### src/rtl/mem_stage_if.sv
// EX->MEM->WB bundle for the memory stage.
// Carries EX request, dcache response, WB result, stall and forwarding.
interface mem_stage_if;
  logic        flush;
  logic        valid_i;
  logic [31:0] pc_i;
  logic [7:0]  aluop_i;
  logic [31:0] addr_i;
  logic        mem_req_i;
  logic [4:0]  is_exception_i;
  logic        reg_write_en_i;
  logic [4:0]  reg_write_addr_i;
  logic [31:0] reg_write_data_i;
  logic        dcache_rvalid_i;
  logic [31:0] dcache_rdata_i;
  logic        valid_o;
  logic [31:0] pc_o;
  logic [4:0]  is_exception_o;
  logic        reg_write_en_o;
  logic [4:0]  reg_write_addr_o;
  logic [31:0] reg_write_data_o;
  logic        pause_mem_o;
  logic        fwd_valid_o;
  logic [4:0]  fwd_addr_o;
  logic [31:0] fwd_data_o;

  modport slave (
    input  flush, valid_i, pc_i, aluop_i, addr_i,
    input  mem_req_i, is_exception_i,
    input  reg_write_en_i, reg_write_addr_i,
    input  reg_write_data_i,
    input  dcache_rvalid_i, dcache_rdata_i,
    output valid_o, pc_o, is_exception_o,
    output reg_write_en_o, reg_write_addr_o,
    output reg_write_data_o, pause_mem_o,
    output fwd_valid_o, fwd_addr_o, fwd_data_o
  );

  modport master (
    output flush, valid_i, pc_i, aluop_i, addr_i,
    output mem_req_i, is_exception_i,
    output reg_write_en_i, reg_write_addr_i,
    output reg_write_data_i,
    output dcache_rvalid_i, dcache_rdata_i,
    input  valid_o, pc_o, is_exception_o,
    input  reg_write_en_o, reg_write_addr_o,
    input  reg_write_data_o, pause_mem_o,
    input  fwd_valid_o, fwd_addr_o, fwd_data_o
  );
endinterface

### src/rtl/mem_stage.sv
// Memory stage: waits for dcache load data, extracts and sign/zero-extends.
// Optional MEM_FWD_EN drives WB forwarding outputs; tied to 0 otherwise.
module mem_stage (
  input  logic        clk,
  input  logic        rst,
  mem_stage_if.slave  bus
);

  localparam logic [7:0] OP_LDB  = 8'h20;
  localparam logic [7:0] OP_LDH  = 8'h21;
  localparam logic [7:0] OP_LDW  = 8'h22;
  localparam logic [7:0] OP_LDBU = 8'h23;
  localparam logic [7:0] OP_LDHU = 8'h24;
  localparam logic [7:0] OP_LLW  = 8'h25;

  typedef enum logic [1:0] {
    IDLE,
    WAIT,
    DRAIN
  } state_t;

  state_t      state;
  logic [7:0]  ld_op;
  logic [1:0]  ld_off;
  logic        op_is_ld;
  logic        take_ld;
  logic        addr_unused;

  assign addr_unused = ^bus.addr_i[31:2];

  assign op_is_ld = (bus.aluop_i == OP_LDB)
                 || (bus.aluop_i == OP_LDBU)
                 || (bus.aluop_i == OP_LDH)
                 || (bus.aluop_i == OP_LDHU)
                 || (bus.aluop_i == OP_LDW)
                 || (bus.aluop_i == OP_LLW);

  assign take_ld = op_is_ld && bus.mem_req_i
                && (bus.is_exception_i == 5'd0);

  assign bus.pause_mem_o = (state != IDLE);

  function automatic logic [31:0] extract(
    input logic [7:0]  op,
    input logic [1:0]  off,
    input logic [31:0] w
  );
    logic [7:0]  b;
    logic [15:0] h;
    logic [31:0] r;
    b = w[8*off +: 8];
    h = off[1] ? w[31:16] : w[15:0];
    unique case (1'b1)
      (op == OP_LDB):  r = {{24{b[7]}}, b};
      (op == OP_LDBU): r = {24'd0, b};
      (op == OP_LDH):  r = {{16{h[15]}}, h};
      (op == OP_LDHU): r = {16'd0, h};
      default:         r = w;
    endcase
    return r;
  endfunction

  // Stage FSM with registered WB outputs.
  always_ff @(posedge clk or negedge rst) begin
    if (!rst) begin
      state                <= IDLE;
      ld_op                <= 8'd0;
      ld_off               <= 2'd0;
      bus.valid_o          <= 1'b0;
      bus.pc_o             <= 32'd0;
      bus.is_exception_o   <= 5'd0;
      bus.reg_write_en_o   <= 1'b0;
      bus.reg_write_addr_o <= 5'd0;
      bus.reg_write_data_o <= 32'd0;
    end else begin
      unique case (state)
        IDLE: begin
          bus.valid_o <= 1'b0;
          if (bus.valid_i && !bus.flush) begin
            bus.pc_o             <= bus.pc_i;
            bus.is_exception_o   <= bus.is_exception_i;
            bus.reg_write_en_o   <= bus.reg_write_en_i;
            bus.reg_write_addr_o <= bus.reg_write_addr_i;
            bus.reg_write_data_o <= bus.reg_write_data_i;
            if (take_ld) begin
              state  <= WAIT;
              ld_op  <= bus.aluop_i;
              ld_off <= bus.addr_i[1:0];
            end else begin
              bus.valid_o <= 1'b1;
            end
          end
        end
        WAIT: begin
          bus.valid_o <= 1'b0;
          if (bus.dcache_rvalid_i) begin
            state <= IDLE;
            if (!bus.flush) begin
              bus.valid_o          <= 1'b1;
              bus.reg_write_data_o <= extract(
                ld_op, ld_off, bus.dcache_rdata_i);
            end
          end else if (bus.flush) begin
            state <= DRAIN;
          end
        end
        DRAIN: begin
          bus.valid_o <= 1'b0;
          if (bus.dcache_rvalid_i)
            state <= IDLE;
        end
        default: begin
          state       <= IDLE;
          bus.valid_o <= 1'b0;
        end
      endcase
    end
  end

`ifdef MEM_FWD_EN
  assign bus.fwd_valid_o = bus.valid_o & bus.reg_write_en_o;
  assign bus.fwd_addr_o  = bus.reg_write_addr_o;
  assign bus.fwd_data_o  = bus.reg_write_data_o;
`else
  assign bus.fwd_valid_o = 1'b0;
  assign bus.fwd_addr_o  = 5'd0;
  assign bus.fwd_data_o  = 32'd0;
`endif

endmodule

### src/flat_wrapper.sv
// flat-port wrapper written by rule: the top's interface ports become plain ports
module mem_stage_flat 
  (clk, rst, bus_flush, bus_valid_i, bus_pc_i, bus_aluop_i, bus_addr_i, bus_mem_req_i, bus_is_exception_i, bus_reg_write_en_i, bus_reg_write_addr_i, bus_reg_write_data_i, bus_dcache_rvalid_i, bus_dcache_rdata_i, bus_valid_o, bus_pc_o, bus_is_exception_o, bus_reg_write_en_o, bus_reg_write_addr_o, bus_reg_write_data_o, bus_pause_mem_o, bus_fwd_valid_o, bus_fwd_addr_o, bus_fwd_data_o);
  mem_stage_if bus_i ();
  input  logic clk;
  input  logic rst;
  input wire logic [$bits(bus_i.flush)-1:0] bus_flush;
  input wire logic [$bits(bus_i.valid_i)-1:0] bus_valid_i;
  input wire logic [$bits(bus_i.pc_i)-1:0] bus_pc_i;
  input wire logic [$bits(bus_i.aluop_i)-1:0] bus_aluop_i;
  input wire logic [$bits(bus_i.addr_i)-1:0] bus_addr_i;
  input wire logic [$bits(bus_i.mem_req_i)-1:0] bus_mem_req_i;
  input wire logic [$bits(bus_i.is_exception_i)-1:0] bus_is_exception_i;
  input wire logic [$bits(bus_i.reg_write_en_i)-1:0] bus_reg_write_en_i;
  input wire logic [$bits(bus_i.reg_write_addr_i)-1:0] bus_reg_write_addr_i;
  input wire logic [$bits(bus_i.reg_write_data_i)-1:0] bus_reg_write_data_i;
  input wire logic [$bits(bus_i.dcache_rvalid_i)-1:0] bus_dcache_rvalid_i;
  input wire logic [$bits(bus_i.dcache_rdata_i)-1:0] bus_dcache_rdata_i;
  output wire logic [$bits(bus_i.valid_o)-1:0] bus_valid_o;
  output wire logic [$bits(bus_i.pc_o)-1:0] bus_pc_o;
  output wire logic [$bits(bus_i.is_exception_o)-1:0] bus_is_exception_o;
  output wire logic [$bits(bus_i.reg_write_en_o)-1:0] bus_reg_write_en_o;
  output wire logic [$bits(bus_i.reg_write_addr_o)-1:0] bus_reg_write_addr_o;
  output wire logic [$bits(bus_i.reg_write_data_o)-1:0] bus_reg_write_data_o;
  output wire logic [$bits(bus_i.pause_mem_o)-1:0] bus_pause_mem_o;
  output wire logic [$bits(bus_i.fwd_valid_o)-1:0] bus_fwd_valid_o;
  output wire logic [$bits(bus_i.fwd_addr_o)-1:0] bus_fwd_addr_o;
  output wire logic [$bits(bus_i.fwd_data_o)-1:0] bus_fwd_data_o;
  assign bus_i.flush = bus_flush;
  assign bus_i.valid_i = bus_valid_i;
  assign bus_i.pc_i = bus_pc_i;
  assign bus_i.aluop_i = bus_aluop_i;
  assign bus_i.addr_i = bus_addr_i;
  assign bus_i.mem_req_i = bus_mem_req_i;
  assign bus_i.is_exception_i = bus_is_exception_i;
  assign bus_i.reg_write_en_i = bus_reg_write_en_i;
  assign bus_i.reg_write_addr_i = bus_reg_write_addr_i;
  assign bus_i.reg_write_data_i = bus_reg_write_data_i;
  assign bus_i.dcache_rvalid_i = bus_dcache_rvalid_i;
  assign bus_i.dcache_rdata_i = bus_dcache_rdata_i;
  assign bus_valid_o = bus_i.valid_o;
  assign bus_pc_o = bus_i.pc_o;
  assign bus_is_exception_o = bus_i.is_exception_o;
  assign bus_reg_write_en_o = bus_i.reg_write_en_o;
  assign bus_reg_write_addr_o = bus_i.reg_write_addr_o;
  assign bus_reg_write_data_o = bus_i.reg_write_data_o;
  assign bus_pause_mem_o = bus_i.pause_mem_o;
  assign bus_fwd_valid_o = bus_i.fwd_valid_o;
  assign bus_fwd_addr_o = bus_i.fwd_addr_o;
  assign bus_fwd_data_o = bus_i.fwd_data_o;
  mem_stage u_core (.clk(clk), .rst(rst), .bus(bus_i));
endmodule
### config.mk
export PLATFORM = ihp-sg13g2
export DESIGN_NAME = mem_stage_flat
export DESIGN_NICKNAME = d
export VERILOG_FILES = /design/src/rtl/mem_stage_if.sv /design/src/rtl/mem_stage.sv /design/src/flat_wrapper.sv
export SDC_FILE = /design/constraint.sdc
export NUM_CORES = 1
export LEC_CHECK = 0
export CAP_MARGIN = 0
export CORE_MARGIN = 25
export CORE_UTILIZATION = 57
export CTS_BUF_LIST = sg13g2_buf_8
export CTS_CLUSTER_SIZE = 5
export DETAILED_ROUTE_END_ITERATION = 10
export DONT_BUFFER_PORTS = 1
export GPL_TIMING_DRIVEN = 1
export PLACE_DENSITY_LB_ADDON = 0.05
export SETUP_SLACK_MARGIN = 0.02
export SLEW_MARGIN = 10
export SYNTH_ARGS = -nofsm -noshare
export SYNTH_HDL_FRONTEND = slang
export SYNTH_SLANG_ARGS = --single-unit
export TNS_END_PERCENT = 10
### constraint.sdc
create_clock -name clk -period 1.05 [get_ports clk]
set_input_delay 0.105 -clock clk [delete_from_list [all_inputs] [get_ports clk]]
set_output_delay 0.105 -clock clk [all_outputs]
set_load 0.01 [all_outputs]
# Word level (Yosys, flattened, before mapping)
# Cells that the tools add are included.
op_classes:
  eq_ne: 18
  shift: 1
  n_mux: 17
  n_reduce_logical: 17
op_table:
  columns: ["op", "count"]
  rows:
  - ["$pmux 32 s4", 1]
  - ["$mux 32", 3]
  - ["$eq 8x6->1 const B", 10]
  - ["$pmux 32 s2", 1]
  - ["$shiftx 32x6->8", 1]
  - ["$mux 16", 1]
  - ["$mux 2", 5]
  - ["$reduce_and 4->1", 2]
  - ["$ne 2x2->1 const B", 3]
  - ["$pmux 2 s3", 1]
  - ["$logic_not 5->1", 1]
  - ["$logic_or 1x1->1", 5]
  - ["$mux 1", 4]
  - ["$ne 2x1->1 const B", 2]
  - ["$reduce_bool 2->1", 2]
  - ["$logic_and 1x1->1", 3]
  - ["$ne 3x3->1 const B", 1]
  - ["$reduce_and 3->1", 1]
  - ["$eq 2x1->1 const B", 1]
  - ["$eq 2x2->1 const B", 1]
  - ["$logic_not 2->1", 1]
  - ["$pmux 1 s2", 1]
  - ["$reduce_and 2->1", 1]
  - ["$logic_not 1->1", 1]
word_totals:
  register_bits: 88
  input_bits: 153
  out_inout_bits: 115
  wordCells: 62

# Logic depth before layout (Yosys ltp)
# Gate-level depths: netlist of the first run.
logic_depth:
  word_depth: 11
  mapped_depth: 7
  mapped_depth_nobuf: 5

# Worst setup path after synthesis of the first run
# No wires, ideal clock.
synth_path:
  path_kind: "register -> register"
  start: "register u_core.state[0]"
  end: "register, netlist name u_core.bus.reg_write_data_o[19]"
  setup_ns: 0.127
  arrival_ns: 0.886
  required_ns: 0.923
  path_slack_ns: 0.038
  path_stages_with_launch: 8
  path_buffers: 3
  period_less_slack_ns: 1.012
  path_cell_list: "dfrbpq_1 nand2b_1 buf_2 or2_2 buf_8 a21oi_2 buf_8 a22oi_1"
synth_via:
  elab_chain_cells: 3
  word_cells_on_any_way: 8
  cone_classes: "4 x eq/ne; 1 x mux; 3 x reduce/logical"
synth_rtl:
  columns: ["element", "line", "rtl"]
  rows:
  - ["start: declaration", "mem_stage.sv:22", "state_t state;"]
  - ["start signal: assignment", "mem_stage.sv:66", "state <= IDLE;"]
  - ["start signal: assignment", "mem_stage.sv:86", "state <= WAIT;"]
  - ["start signal: assignment", "mem_stage.sv:97", "state <= IDLE;"]
  - ["$eq 2x1->1 / $logic_not 2->1 (equally long branches)", "mem_stage.sv:76", "unique case (state)"]
  - ["$ne 2x2->1 (no line), or another cell as far along", null, null]
  - ["$reduce_and 4->1 (no line)", null, null]
# Several ways; a longest one is shown, not always the timed one.
# A chain may end at the register's enable or synchronous reset.

# Worst setup path after layout of the first run
layout_path:
  start: "register u_core.ld_op[4]"
  end: "register, netlist name u_core.bus.reg_write_data_o[20]"
layout_via:
  elab_chain_cells: 5
  word_cells_on_any_way: 8
  cone_classes: "4 x eq/ne; 4 x mux"
layout_rtl:
  columns: ["element", "line", "rtl"]
  rows:
  - ["start: declaration", "mem_stage.sv:23", "logic [7:0] ld_op;"]
  - ["start signal: assignment", "mem_stage.sv:87", "ld_op <= bus.aluop_i;"]
  - ["$eq 8x6->1, on equally long branches", null, null]
  - ["$pmux 32 s4 *", "mem_stage.sv:53", "unique case (1'b1)"]
  - ["$mux 32 *", "mem_stage.sv:98", "if (!bus.flush) begin"]
  - ["$mux 32 *", "mem_stage.sv:96", "if (bus.dcache_rvalid_i) begin"]
  - ["$pmux 32 s2 *", "mem_stage.sv:76", null]
# Every way passes the cells marked *; elsewhere a longest branch is shown, timed or not. The select of a mux whose other input is x is not followed.

==> results of run 1 <==
[cell usage after synthesis]
cell / instances
nand4_1: 2
buf_8: 11
inv_1: 6
xnor2_1: 2
tielo: 1
a221oi_1: 3
nand2_2: 1
buf_1: 44
nor2b_2: 2
mux2_1: 60
and2_1: 3
nand2_1: 63
a21oi_2: 1
nor2_2: 2
nor2_1: 6
or2_2: 1
a22oi_1: 45
buf_4: 2
nor3_1: 9
nand2b_1: 6
nand3_1: 3
buf_2: 13
nor2b_1: 18
or2_1: 3
and4_1: 1
nor3_2: 1
nor4_1: 4
a21oi_1: 16
nand3b_1: 1
dfrbpq_1: 88
o21ai_1: 37
and3_1: 1
[worst max-delay path: cells and delay by family, from the launching register on]
kind	cells	cell delay, ps
buf+inv	2	180
simple gates	3	410
compound gates	2	160
flops	1	180
[stage by stage]
stage	hold slack, ps	utilization [%]	area (um2)	power [mW]
finish	-8.01	73.0	10300	7.97
CTS	0.417	71.1	9990	7.95
global route	-2.50	73.0	10300	8.22
detailed placement	172	61.4	8630	5.78
global placement	169	61.4	8630	5.77
floorplan	161	-	8560	5.61
[routing by layer]
| layer | vias to the layer above | global-route usage (%) |
|---|---|---|
| Metal1 | 1873 | - |
| Metal2 | 1819 | 25.6 |
| Metal3 | 149 | 15.6 |
| Metal4 | 4 | 0.358 |
| Metal5 | - | 0 |
[registers in the layout, indices dropped and copies added (netlist names)]
register                     cells
u_core.bus.pc_o                 32
u_core.bus.reg_write_data_o     32
u_core.ld_op                     8
u_core.bus.is_exception_o        5
u_core.bus.reg_write_addr_o      5
u_core.ld_off                    2
u_core.state                     2
u_core.bus.reg_write_en_o        1
u_core.bus.valid_o               1
[power groups by stage]
stage	clock, mW	combinational, mW	sequential, mW
floorplan	0	0.393	5.21
global placement	0	0.427	5.34
detailed placement	0	0.446	5.33
CTS	2.09	0.550	5.31
global route	2.20	0.672	5.34
finish	2.05	0.617	5.30
[layout make-up]
type	count	area share (%)
Tie cell	38	2.69
Inverter	6	0.318
Clock buffer	17	3.91
Multi-Input combinational cell	291	31.8
Timing Repair Buffer	151	18.8
Clock inverter	8	0.424
Sequential cell	88	42.1
[timing repair]
action | in CTS | in global routing
pin swaps | 16 | 11
setup buffers | 8 | 3
cloned | 0 | 0
gates resized for setup | 14 | 14
setup endpoints to repair | 53 | 59
hold endpoints to repair | 45 | 23
hold buffers | 46 | 13
[path summary, 6_finish.rpt]
| check | start | to | slack, ps | cells past startpoint |
|---|---|---|---|---|
| worst max-delay path | u_core.ld_op[4]$_DFFE_PN0P_ | u_core.bus.reg_write_data_o[20]$_DFFE_PN0P_ | -30 | 7 |
| worst min-delay path | rst | u_core.bus.pc_o[24]$_DFFE_PN0P_ | -8 | 0 |
| worst max register to register | u_core.ld_op[4]$_DFFE_PN0P_ | u_core.bus.reg_write_data_o[20]$_DFFE_PN0P_ | -30 | 7 |
| worst min register to register | u_core.ld_op[6]$_DFFE_PN0P_ | u_core.ld_op[6]$_DFFE_PN0P_ | 290 | 1 |
| max in group asynchronous | rst | u_core.bus.pc_o[25]$_DFFE_PN0P_ | 410 | 1 |
| min in group clk | bus_dcache_rdata_i[24] | u_core.bus.reg_write_data_o[24]$_DFFE_PN0P_ | 10 | 2 |
[logic make-up (layout without fill, tap and decap cells)]
| family | count (synthesis) | in the layout |
|---|---|---|
| DFF | 88 | 88 |
| and+or+nand+nor | 127 | 127 |
| AOI/OAI and AO/OA | 102 | 102 |
| xor gates and xnor gates | 2 | 2 |
| buffers and inverters | 76 | 182 |
| other | 1 | 38 |
| muxes | 60 | 60 |
==> impl_metrics.env, run 1 <==
export IMPL_taps=0
export IMPL_cp_slowest_cell="dfrbpq_1"
export IMPL_route_metal4_wl_mm=1.03
export IMPL_clock_fmax_ghz=0.922
export IMPL_power_density_nw_per_um2=776
export IMPL_min_period_ps=1080
export IMPL_die_y_um=171
export IMPL_start_util_pct=59.0
export IMPL_synth_area_leaders="dfrbpq_1 (52%), mux2_1 (13%), a22oi_1 (5.9%)"
export IMPL_synth_xor_area_share_pct=0.350
export IMPL_routed_wl_mm=23.1
export IMPL_cap_violations=0
export IMPL_diodes=0
export IMPL_vias_per_cell=6.42
export IMPL_hp_class="input port to async pin"
export IMPL_grt_pass1_vias=3761
export IMPL_crit_top_cell="buf_8"
export IMPL_combPwrFrac_pct=7.7
export IMPL_worstPathRequired_ps=1140
export IMPL_ys_seq_area_share_pct=52.0
export IMPL_crit_arrival_ps=1180
export IMPL_drcViolationCount=0
export IMPL_nFillCells=622
export IMPL_grt_max_degree=89
export IMPL_start_kind="register"
export IMPL_grt_total_usage_pct=10.1
export IMPL_multi_input_area_um2=3270
export IMPL_p_sw_mw=1.40
export IMPL_synth_simple_area_share_pct=12.9
export IMPL_nNetsFinal=746
export IMPL_vias=3845
export IMPL_grt_overflow_total=0
export IMPL_seqPwrFrac_pct=66.5
export IMPL_dp_cells=504
export IMPL_path_class="register to register"
export IMPL_max_clock_path_buffers=2
export IMPL_wl_metal3_mm=9.92
export IMPL_synth_compound_area_share_pct=12.4
export IMPL_cpPeakStageDelay_ps=180
export IMPL_ys_types=32
export IMPL_syn_instance_count=456
export IMPL_failed_checks="hold timing, fanout limit, setup timing"
export IMPL_cts_tree="built"
export IMPL_outcome="finished with violations"
export IMPL_io_pins=268
export IMPL_drt_iter0_drc=313
export IMPL_syn_to_final_growth_pct=23.8
export IMPL_swShare_pct=17.6
export IMPL_cts_sinks=88
export IMPL_dr_max_layer_used="Metal5"
export IMPL_cts_root_buffer="buf_8"
export IMPL_grt_antenna_before_repair=0
export IMPL_ir_drop_v=0.0172
export IMPL_postRouteAntennaNets=0
export IMPL_cts_max_level=4
export IMPL_final_setup_tns_ps=-312
export IMPL_end_kind="register"
export IMPL_rows=31
export IMPL_ys_ff_latch=88
export IMPL_tightest_slew_ps=290
export IMPL_pwr_share_clk_pct=25.8
export IMPL_yosysWarningCount=1
export IMPL_port_buffers=0
export IMPL_fp_dieW_um=171
export IMPL_slew_viol_final=0
export IMPL_drv_fanout=2
export IMPL_p_int_mw=6.56
export IMPL_maxSlewHeadroom_pct=88.4
export IMPL_dp_slack_ps=-83.9
export IMPL_synth_top_area_share_pct=52.0
export IMPL_avgSynthCellArea_um2=18.2
export IMPL_hold_slack_ps=-8.01
export IMPL_hold_viol=29
export IMPL_insertion_delay_ps=220
export IMPL_layout_cells_non_filler=599
export IMPL_crit_chain="nor3_2 > nand3_1 > nor2b_2 > a21oi_2 > buf_8 > buf_8 > a22oi_1"
export IMPL_netlist_area_um2=8300
export IMPL_p_leak_nw=320
export IMPL_path_clk_slew_ps=30
export IMPL_wl_per_cell_um=38.6
export IMPL_finalSetupViolCount=19
export IMPL_synthMuxAreaShare_pct=13.1
export IMPL_metal2_length_mm=12.1
export IMPL_regArea_um2=4320
export IMPL_setup_ws_ps=-34.2
export IMPL_numCtsBuffers=17
export IMPL_final_common_cell="dfrbpq_1"
export IMPL_rsz0062_at_grt="yes"
export IMPL_die_area_um2=29100
export IMPL_dr_pass1_iters=5
export IMPL_yosysTopAreaCell="dfrbpq_1"
export IMPL_final_cell_mix="dfrbpq_1 (83), nand2_1 (62), mux2_1 (60), dlygate4sd3_1 (59), buf_1 (51)"
export IMPL_skew_ps=3.45
export IMPL_drive_above_1_share_pct=13.7
export IMPL_fin_crit_sh_pct=103
export IMPL_dp_hpwl_mm=17.5
export IMPL_grt_first_pass_wirelength_mm=31.3
export IMPL_core_area_um2=14100
export IMPL_path_max_fanout=8
export IMPL_synth_comb_area_leader="multiplexers"
export IMPL_gp_congestion=0.594
(Power assumes the default switching activity.)
==> inputs of run 2 (changes only) <==
- CORE_MARGIN: 25 -> 20
==> impl_metrics.env, run 2 (same netlist as run 1, synthesis figures left out) <==
export IMPL_final_cell_mix="dfrbpq_1 (82), nand2_1 (62), mux2_1 (60), dlygate4sd3_1 (54), a22oi_1 (45)"
export IMPL_cts_sinks=88
export IMPL_routed_wl_mm=21.8
export IMPL_final_common_cell="dfrbpq_1"
export IMPL_gp_congestion=0.593
export IMPL_port_buffers=0
export IMPL_swShare_pct=17.5
export IMPL_nNetsFinal=728
export IMPL_grt_pass1_vias=3753
export IMPL_hold_viol=28
export IMPL_fp_dieW_um=161
export IMPL_place_area_um2=8590
export IMPL_grt_max_degree=89
export IMPL_end_kind="register"
export IMPL_taps=0
export IMPL_vias_per_cell=6.60
export IMPL_start_util_pct=59.0
export IMPL_drv_fanout=1
export IMPL_seqPwrFrac_pct=66.4
export IMPL_fin_crit_sh_pct=109
export IMPL_skew_ps=4.23
export IMPL_dp_slack_ps=-101
export IMPL_maxSlewHeadroom_pct=90.9
export IMPL_path_class="register to register"
export IMPL_drt_iter0_drc=276
export IMPL_path_max_fanout=8
export IMPL_crit_family="simple AND/OR/NAND/NOR gates"
export IMPL_cap_violations=0
export IMPL_crit_chain="nor3_2 > nand4_1 > buf_4 > buf_8 > buf_1 > nand2_1 > a22oi_1"
export IMPL_die_area_um2=25800
export IMPL_ir_drop_v=0.0145
export IMPL_cts_max_level=4
export IMPL_power_density_nw_per_um2=786
export IMPL_wl_per_cell_um=37.6
export IMPL_drive_above_1_share_pct=13.1
export IMPL_io_pins=268
export IMPL_dr_pass1_iters=4
export IMPL_die_y_um=161
export IMPL_finalSetupViolCount=31
export IMPL_path_clk_slew_ps=30
export IMPL_syn_to_final_growth_pct=22.1
export IMPL_hold_slack_ps=-11.2
export IMPL_vias=3835
export IMPL_setup_ws_ps=-99.0
export IMPL_worstPathRequired_ps=1130
export IMPL_failed_checks="hold timing, fanout limit, setup timing"
export IMPL_max_clock_path_buffers=2
export IMPL_start_kind="register"
export IMPL_rows=31
export IMPL_slew_viol_final=0
export IMPL_crit_arrival_ps=1230
export IMPL_top_regs="u_core.bus.pc_o (32), u_core.bus.reg_write_data_o (32), u_core.ld_op (8)"
export IMPL_p_sw_mw=1.40
export IMPL_cts_root_buffer="buf_8"
export IMPL_numCtsBuffers=17
export IMPL_outcome="finished with violations"
export IMPL_grt_overflow_total=0
export IMPL_clock_fmax_ghz=0.870
export IMPL_path_buf_inv=3
export IMPL_p_leak_nw=332
export IMPL_dp_hpwl_mm=16.2
export IMPL_core_area_um2=14100
export IMPL_grt_first_pass_wirelength_mm=30.5
export IMPL_combPwrFrac_pct=7.7
export IMPL_tightest_slew_ps=228
export IMPL_min_period_ps=1150
export IMPL_cpPeakStageDelay_ps=190
export IMPL_p_int_mw=6.56
export IMPL_postRouteAntennaNets=0
export IMPL_insertion_delay_ps=220
export IMPL_drcViolationCount=0
export IMPL_cts_tree="built"
export IMPL_fin_area_um2=10100
export IMPL_grt_total_usage_pct=10.9
export IMPL_pwr_share_clk_pct=25.9
export IMPL_cp_slowest_cell="dfrbpq_2"
export IMPL_rsz0062_at_grt="yes"
export IMPL_diodes=0
export IMPL_hp_class="input port to async pin"
export IMPL_grt_antenna_before_repair=0
-- run 2: path summary, 6_finish.rpt --
| check | start | endpoint | slack [ps] | cells after the start |
|---|---|---|---|---|
| setup / recovery | u_core.ld_op[4]$_DFFE_PN0P_ | u_core.bus.reg_write_data_o[19]$_DFFE_PN0P_ | -100 | 7 |
| hold / removal | rst | u_core.bus.pc_o[6]$_DFFE_PN0P_ | -10 | 0 |
| setup reg to reg | u_core.ld_op[4]$_DFFE_PN0P_ | u_core.bus.reg_write_data_o[19]$_DFFE_PN0P_ | -100 | 7 |
| hold reg to reg | u_core.ld_op[6]$_DFFE_PN0P_ | u_core.ld_op[6]$_DFFE_PN0P_ | 290 | 1 |
| max in group asynchronous | rst | u_core.bus.pc_o[22]$_DFFE_PN0P_ | 650 | 1 |
| min in group clk | bus_dcache_rdata_i[18] | u_core.bus.reg_write_data_o[18]$_DFFE_PN0P_ | 10 | 2 |
-- run 2: layout make-up --
class | count | area (um2)
Sequential cell | 88 | 4320
Timing Repair Buffer | 133 | 1790
Clock inverter | 8 | 43.5
Clock buffer | 17 | 401
Tie cell | 38 | 276
Inverter | 6 | 32.7
Fill cell | 603 | 3930
Multi-Input combinational cell | 291 | 3270
-- run 2: per-stage QoR --
step	cells	power [mW]	util [%]	TNS, ps
floorplan	493	5.61	-	0
global placement	494	5.77	61.1	-1880
detailed placement	494	5.78	61.1	-2920
CTS	566	7.93	70.2	-789
global route	581	8.21	72.0	-3920
finish	581	7.96	72.0	-1030
-- run 2: power by group through the flow --
| stage | Sequential, mW | Combinational, mW | Clock [mW] |
|---|---|---|---|
| floorplan | 5.21 | 0.393 | 0 |
| global placement | 5.33 | 0.443 | 0 |
| detailed placement | 5.32 | 0.463 | 0 |
| CTS | 5.29 | 0.552 | 2.08 |
| global route | 5.32 | 0.667 | 2.21 |
| finish | 5.29 | 0.612 | 2.06 |
-- run 2: worst register-to-register path, stage by stage, from the launching register on --
cell	delay (ps)
dfrbpq_2	190
nor3_2	120
nand4_1	170
buf_4	150
buf_8	100
buf_1	100
nand2_1	80
a22oi_1	110
-- run 2: timing repair --
action / 4_1_cts / 5_1_grt
gates resized for setup: 19 / 8
pin swaps: 26 / 11
endpoints found under the hold margin: 39 / 15
endpoints found under the setup margin: 53 / 66
hold buffers: 40 / 14
setup buffers: 7 / 2
-- run 2: per-layer routing --
| layer | wire, um | track usage [%] | vias up |
|---|---|---|---|
| Metal1 | - | - | 1840 |
| Metal2 | 11400 | 28.1 | 1842 |
| Metal3 | 9280 | 16.6 | 153 |
| Metal4 | 1140 | 0.281 | 0 |
| Metal5 | 0 | 0 | - |
==> inputs of run 3 (changes only) <==
- CORE_UTILIZATION: 57 -> 64
- clock period: 1.05 -> 1.1 ns (I/O delays scaled with it)
==> impl_metrics.env, run 3 (same netlist as run 1, synthesis figures left out) <==
export IMPL_outcome="finished with violations"
export IMPL_failed_checks="hold timing, fanout limit, setup timing"
export IMPL_end_kind="register"
export IMPL_layout_cells_non_filler=570
export IMPL_vias_per_cell=6.55
export IMPL_grt_total_usage_pct=11.1
export IMPL_vias=3736
export IMPL_final_common_cell="dfrbpq_1"
export IMPL_grt_first_pass_wirelength_mm=28.1
export IMPL_routed_wl_mm=22.0
export IMPL_setup_ws_ps=-20.1
export IMPL_final_cell_mix="dfrbpq_1 (83), nand2_1 (63), mux2_1 (60), dlygate4sd3_1 (54), a22oi_1 (45)"
export IMPL_grt_max_degree=89
export IMPL_postRouteAntennaNets=0
export IMPL_wl_per_cell_um=38.5
export IMPL_skew_ps=2.60
export IMPL_insertion_delay_ps=220
export IMPL_p_leak_nw=242
export IMPL_hp_class="input port to async pin"
export IMPL_fp_dieW_um=154
export IMPL_top_regs="u_core.bus.pc_o (32), u_core.bus.reg_write_data_o (32), u_core.ld_op (8)"
export IMPL_route_metal4_wl_um=628
export IMPL_port_buffers=0
export IMPL_taps=0
export IMPL_r2r_end="u_core.bus.reg_write_data_o[11]$_DFFE_PN0P_"
export IMPL_min_period_ps=1120
export IMPL_cp_slowest_cell="dfrbpq_2"
export IMPL_io_pins=268
export IMPL_rows=29
export IMPL_finalSetupViolCount=10
export IMPL_crit_arrival_ps=1220
export IMPL_path_max_fanout=7
export IMPL_max_clock_path_buffers=2
export IMPL_ir_drop_v=0.0152
export IMPL_crit_chain="mux2_1 > buf_1 > a22oi_1 > nor3_2 > nor2_2 > a22oi_1"
export IMPL_tightest_slew_ps=244
export IMPL_worstPathRequired_ps=1190
export IMPL_cts_tree="built"
export IMPL_dp_hpwl_mm=16.0
export IMPL_drv_fanout=1
export IMPL_start_kind="register"
export IMPL_drive_above_1_share_pct=13.7
export IMPL_drcViolationCount=0
export IMPL_reg2reg_depth=6
export IMPL_grt_pass1_vias=3524
export IMPL_dp_cells=485
export IMPL_dr_max_layer_used="Metal4"
export IMPL_fin_crit_sh_pct=102
export IMPL_die_area_um2=23700
export IMPL_numCtsBuffers=17
export IMPL_rsz0062_at_grt="yes"
export IMPL_die_y_um=154
export IMPL_cap_violations=0
export IMPL_path_class="register to register"
export IMPL_nNetsFinal=717
export IMPL_path_clk_slew_ps=30
export IMPL_hold_viol=5
export IMPL_cts_root_buffer="buf_8"
export IMPL_hold_slack_ps=-7.83
export IMPL_grt_antenna_before_repair=0
export IMPL_ff2ff_setup_slack_ps=-20
export IMPL_grt_overflow_total=0
export IMPL_cpPeakStageDelay_ps=210
export IMPL_dr_pass1_iters=4
export IMPL_cts_sinks=88
export IMPL_diodes=0
export IMPL_clock_fmax_ghz=0.893
export IMPL_metal2_length_mm=11.6
export IMPL_cts_max_level=4
export IMPL_gp_congestion=0.598
export IMPL_slew_viol_final=0
export IMPL_maxSlewHeadroom_pct=90.3
export IMPL_syn_to_final_growth_pct=20.9
export IMPL_start_util_pct=66.8
export IMPL_wl_metal3_mm=9.73
export IMPL_r2r_start="u_core.ld_off[0]$_DFFE_PN0P_"
export IMPL_power_density_nw_per_um2=761
export IMPL_crit_top_cell="a22oi_1"
export IMPL_drt_iter0_drc=223
export IMPL_core_area_um2=12400
## run 3: cell count changes in the layout (fill, tap and decap cells not counted), sizes merged
cell / change
buf: -11
## run 3: per-stage QoR
step	setup TNS, ps	util [%]	setup slack [ps]	power [mW]	cell area (um2)
floorplan	0	-	87.6	5.35	8560
global placement	-22.4	68.5	-15.8	5.50	8510
detailed placement	-127	68.5	-23.3	5.51	8510
CTS	0	74.3	8.78	7.49	9220
global route	-1480	80.7	-74.8	7.83	10000
finish	-103	80.7	-20.1	7.63	10000
## run 3: where the power goes
part           switching (mW)  total [mW]  internal (mW)
logic                   0.232       0.587          0.355
registers               0.296        5.06           4.76
clock network           0.834        1.98           1.15
total                    1.36        7.63           6.26
## run 3: layer usage
metal | up-vias | global-route usage, %
Metal1 | 1830 | -
Metal2 | 1797 | 27.5
Metal5 | - | 0
Metal3 | 109 | 17.9
Metal4 | 0 | 0.0581
## run 3: worst max-delay path: cells and delay by family, from the launching register on
family	cells	cell delay (ps)
multiplexers	1	170
AO/OA/AOI/OAI	2	290
AND/OR/NAND/NOR	2	250
flip-flops	1	210
buffers and inverters	1	70
## run 3: timing repair
item	CTS	global route
endpoints found under the setup margin	27	40
pin swaps	4	13
hold buffers	12	42
endpoints found under the hold margin	12	42
setup buffers	4	2
gates resized for setup	12	24
## run 3: final cells by class
type / instances / area [um2]
flip-flops and latches: 88 / 4320
multi-input cells: 291 / 3270
fillers: 435 / 2390
repair buffers: 122 / 1680
clock buffers: 17 / 401
tie cells: 38 / 276
clock inverters: 8 / 43.5
inverters: 6 / 32.7
## run 3: worst max path at each step
stage	startpoint	end	slack, ps
after global routing	u_core.ld_off[0]$_DFFE_PN0P_	u_core.bus.reg_write_data_o[11]$_DFFE_PN0P_	-70
after floorplan	u_core.state[0]$_DFFE_PN0P_	u_core.bus.reg_write_data_o[19]$_DFFE_PN0P_	90
after global placement	u_core.ld_op[0]$_DFFE_PN0P_	u_core.bus.reg_write_data_o[0]$_DFFE_PN0P_	-20
after CTS	u_core.ld_off[1]$_DFFE_PN0P_	u_core.bus.reg_write_data_o[11]$_DFFE_PN0P_	9
after detailed placement	u_core.ld_op[0]$_DFFE_PN0P_	u_core.bus.reg_write_data_o[0]$_DFFE_PN0P_	-20
final	u_core.ld_off[0]$_DFFE_PN0P_	u_core.bus.reg_write_data_o[11]$_DFFE_PN0P_	-20
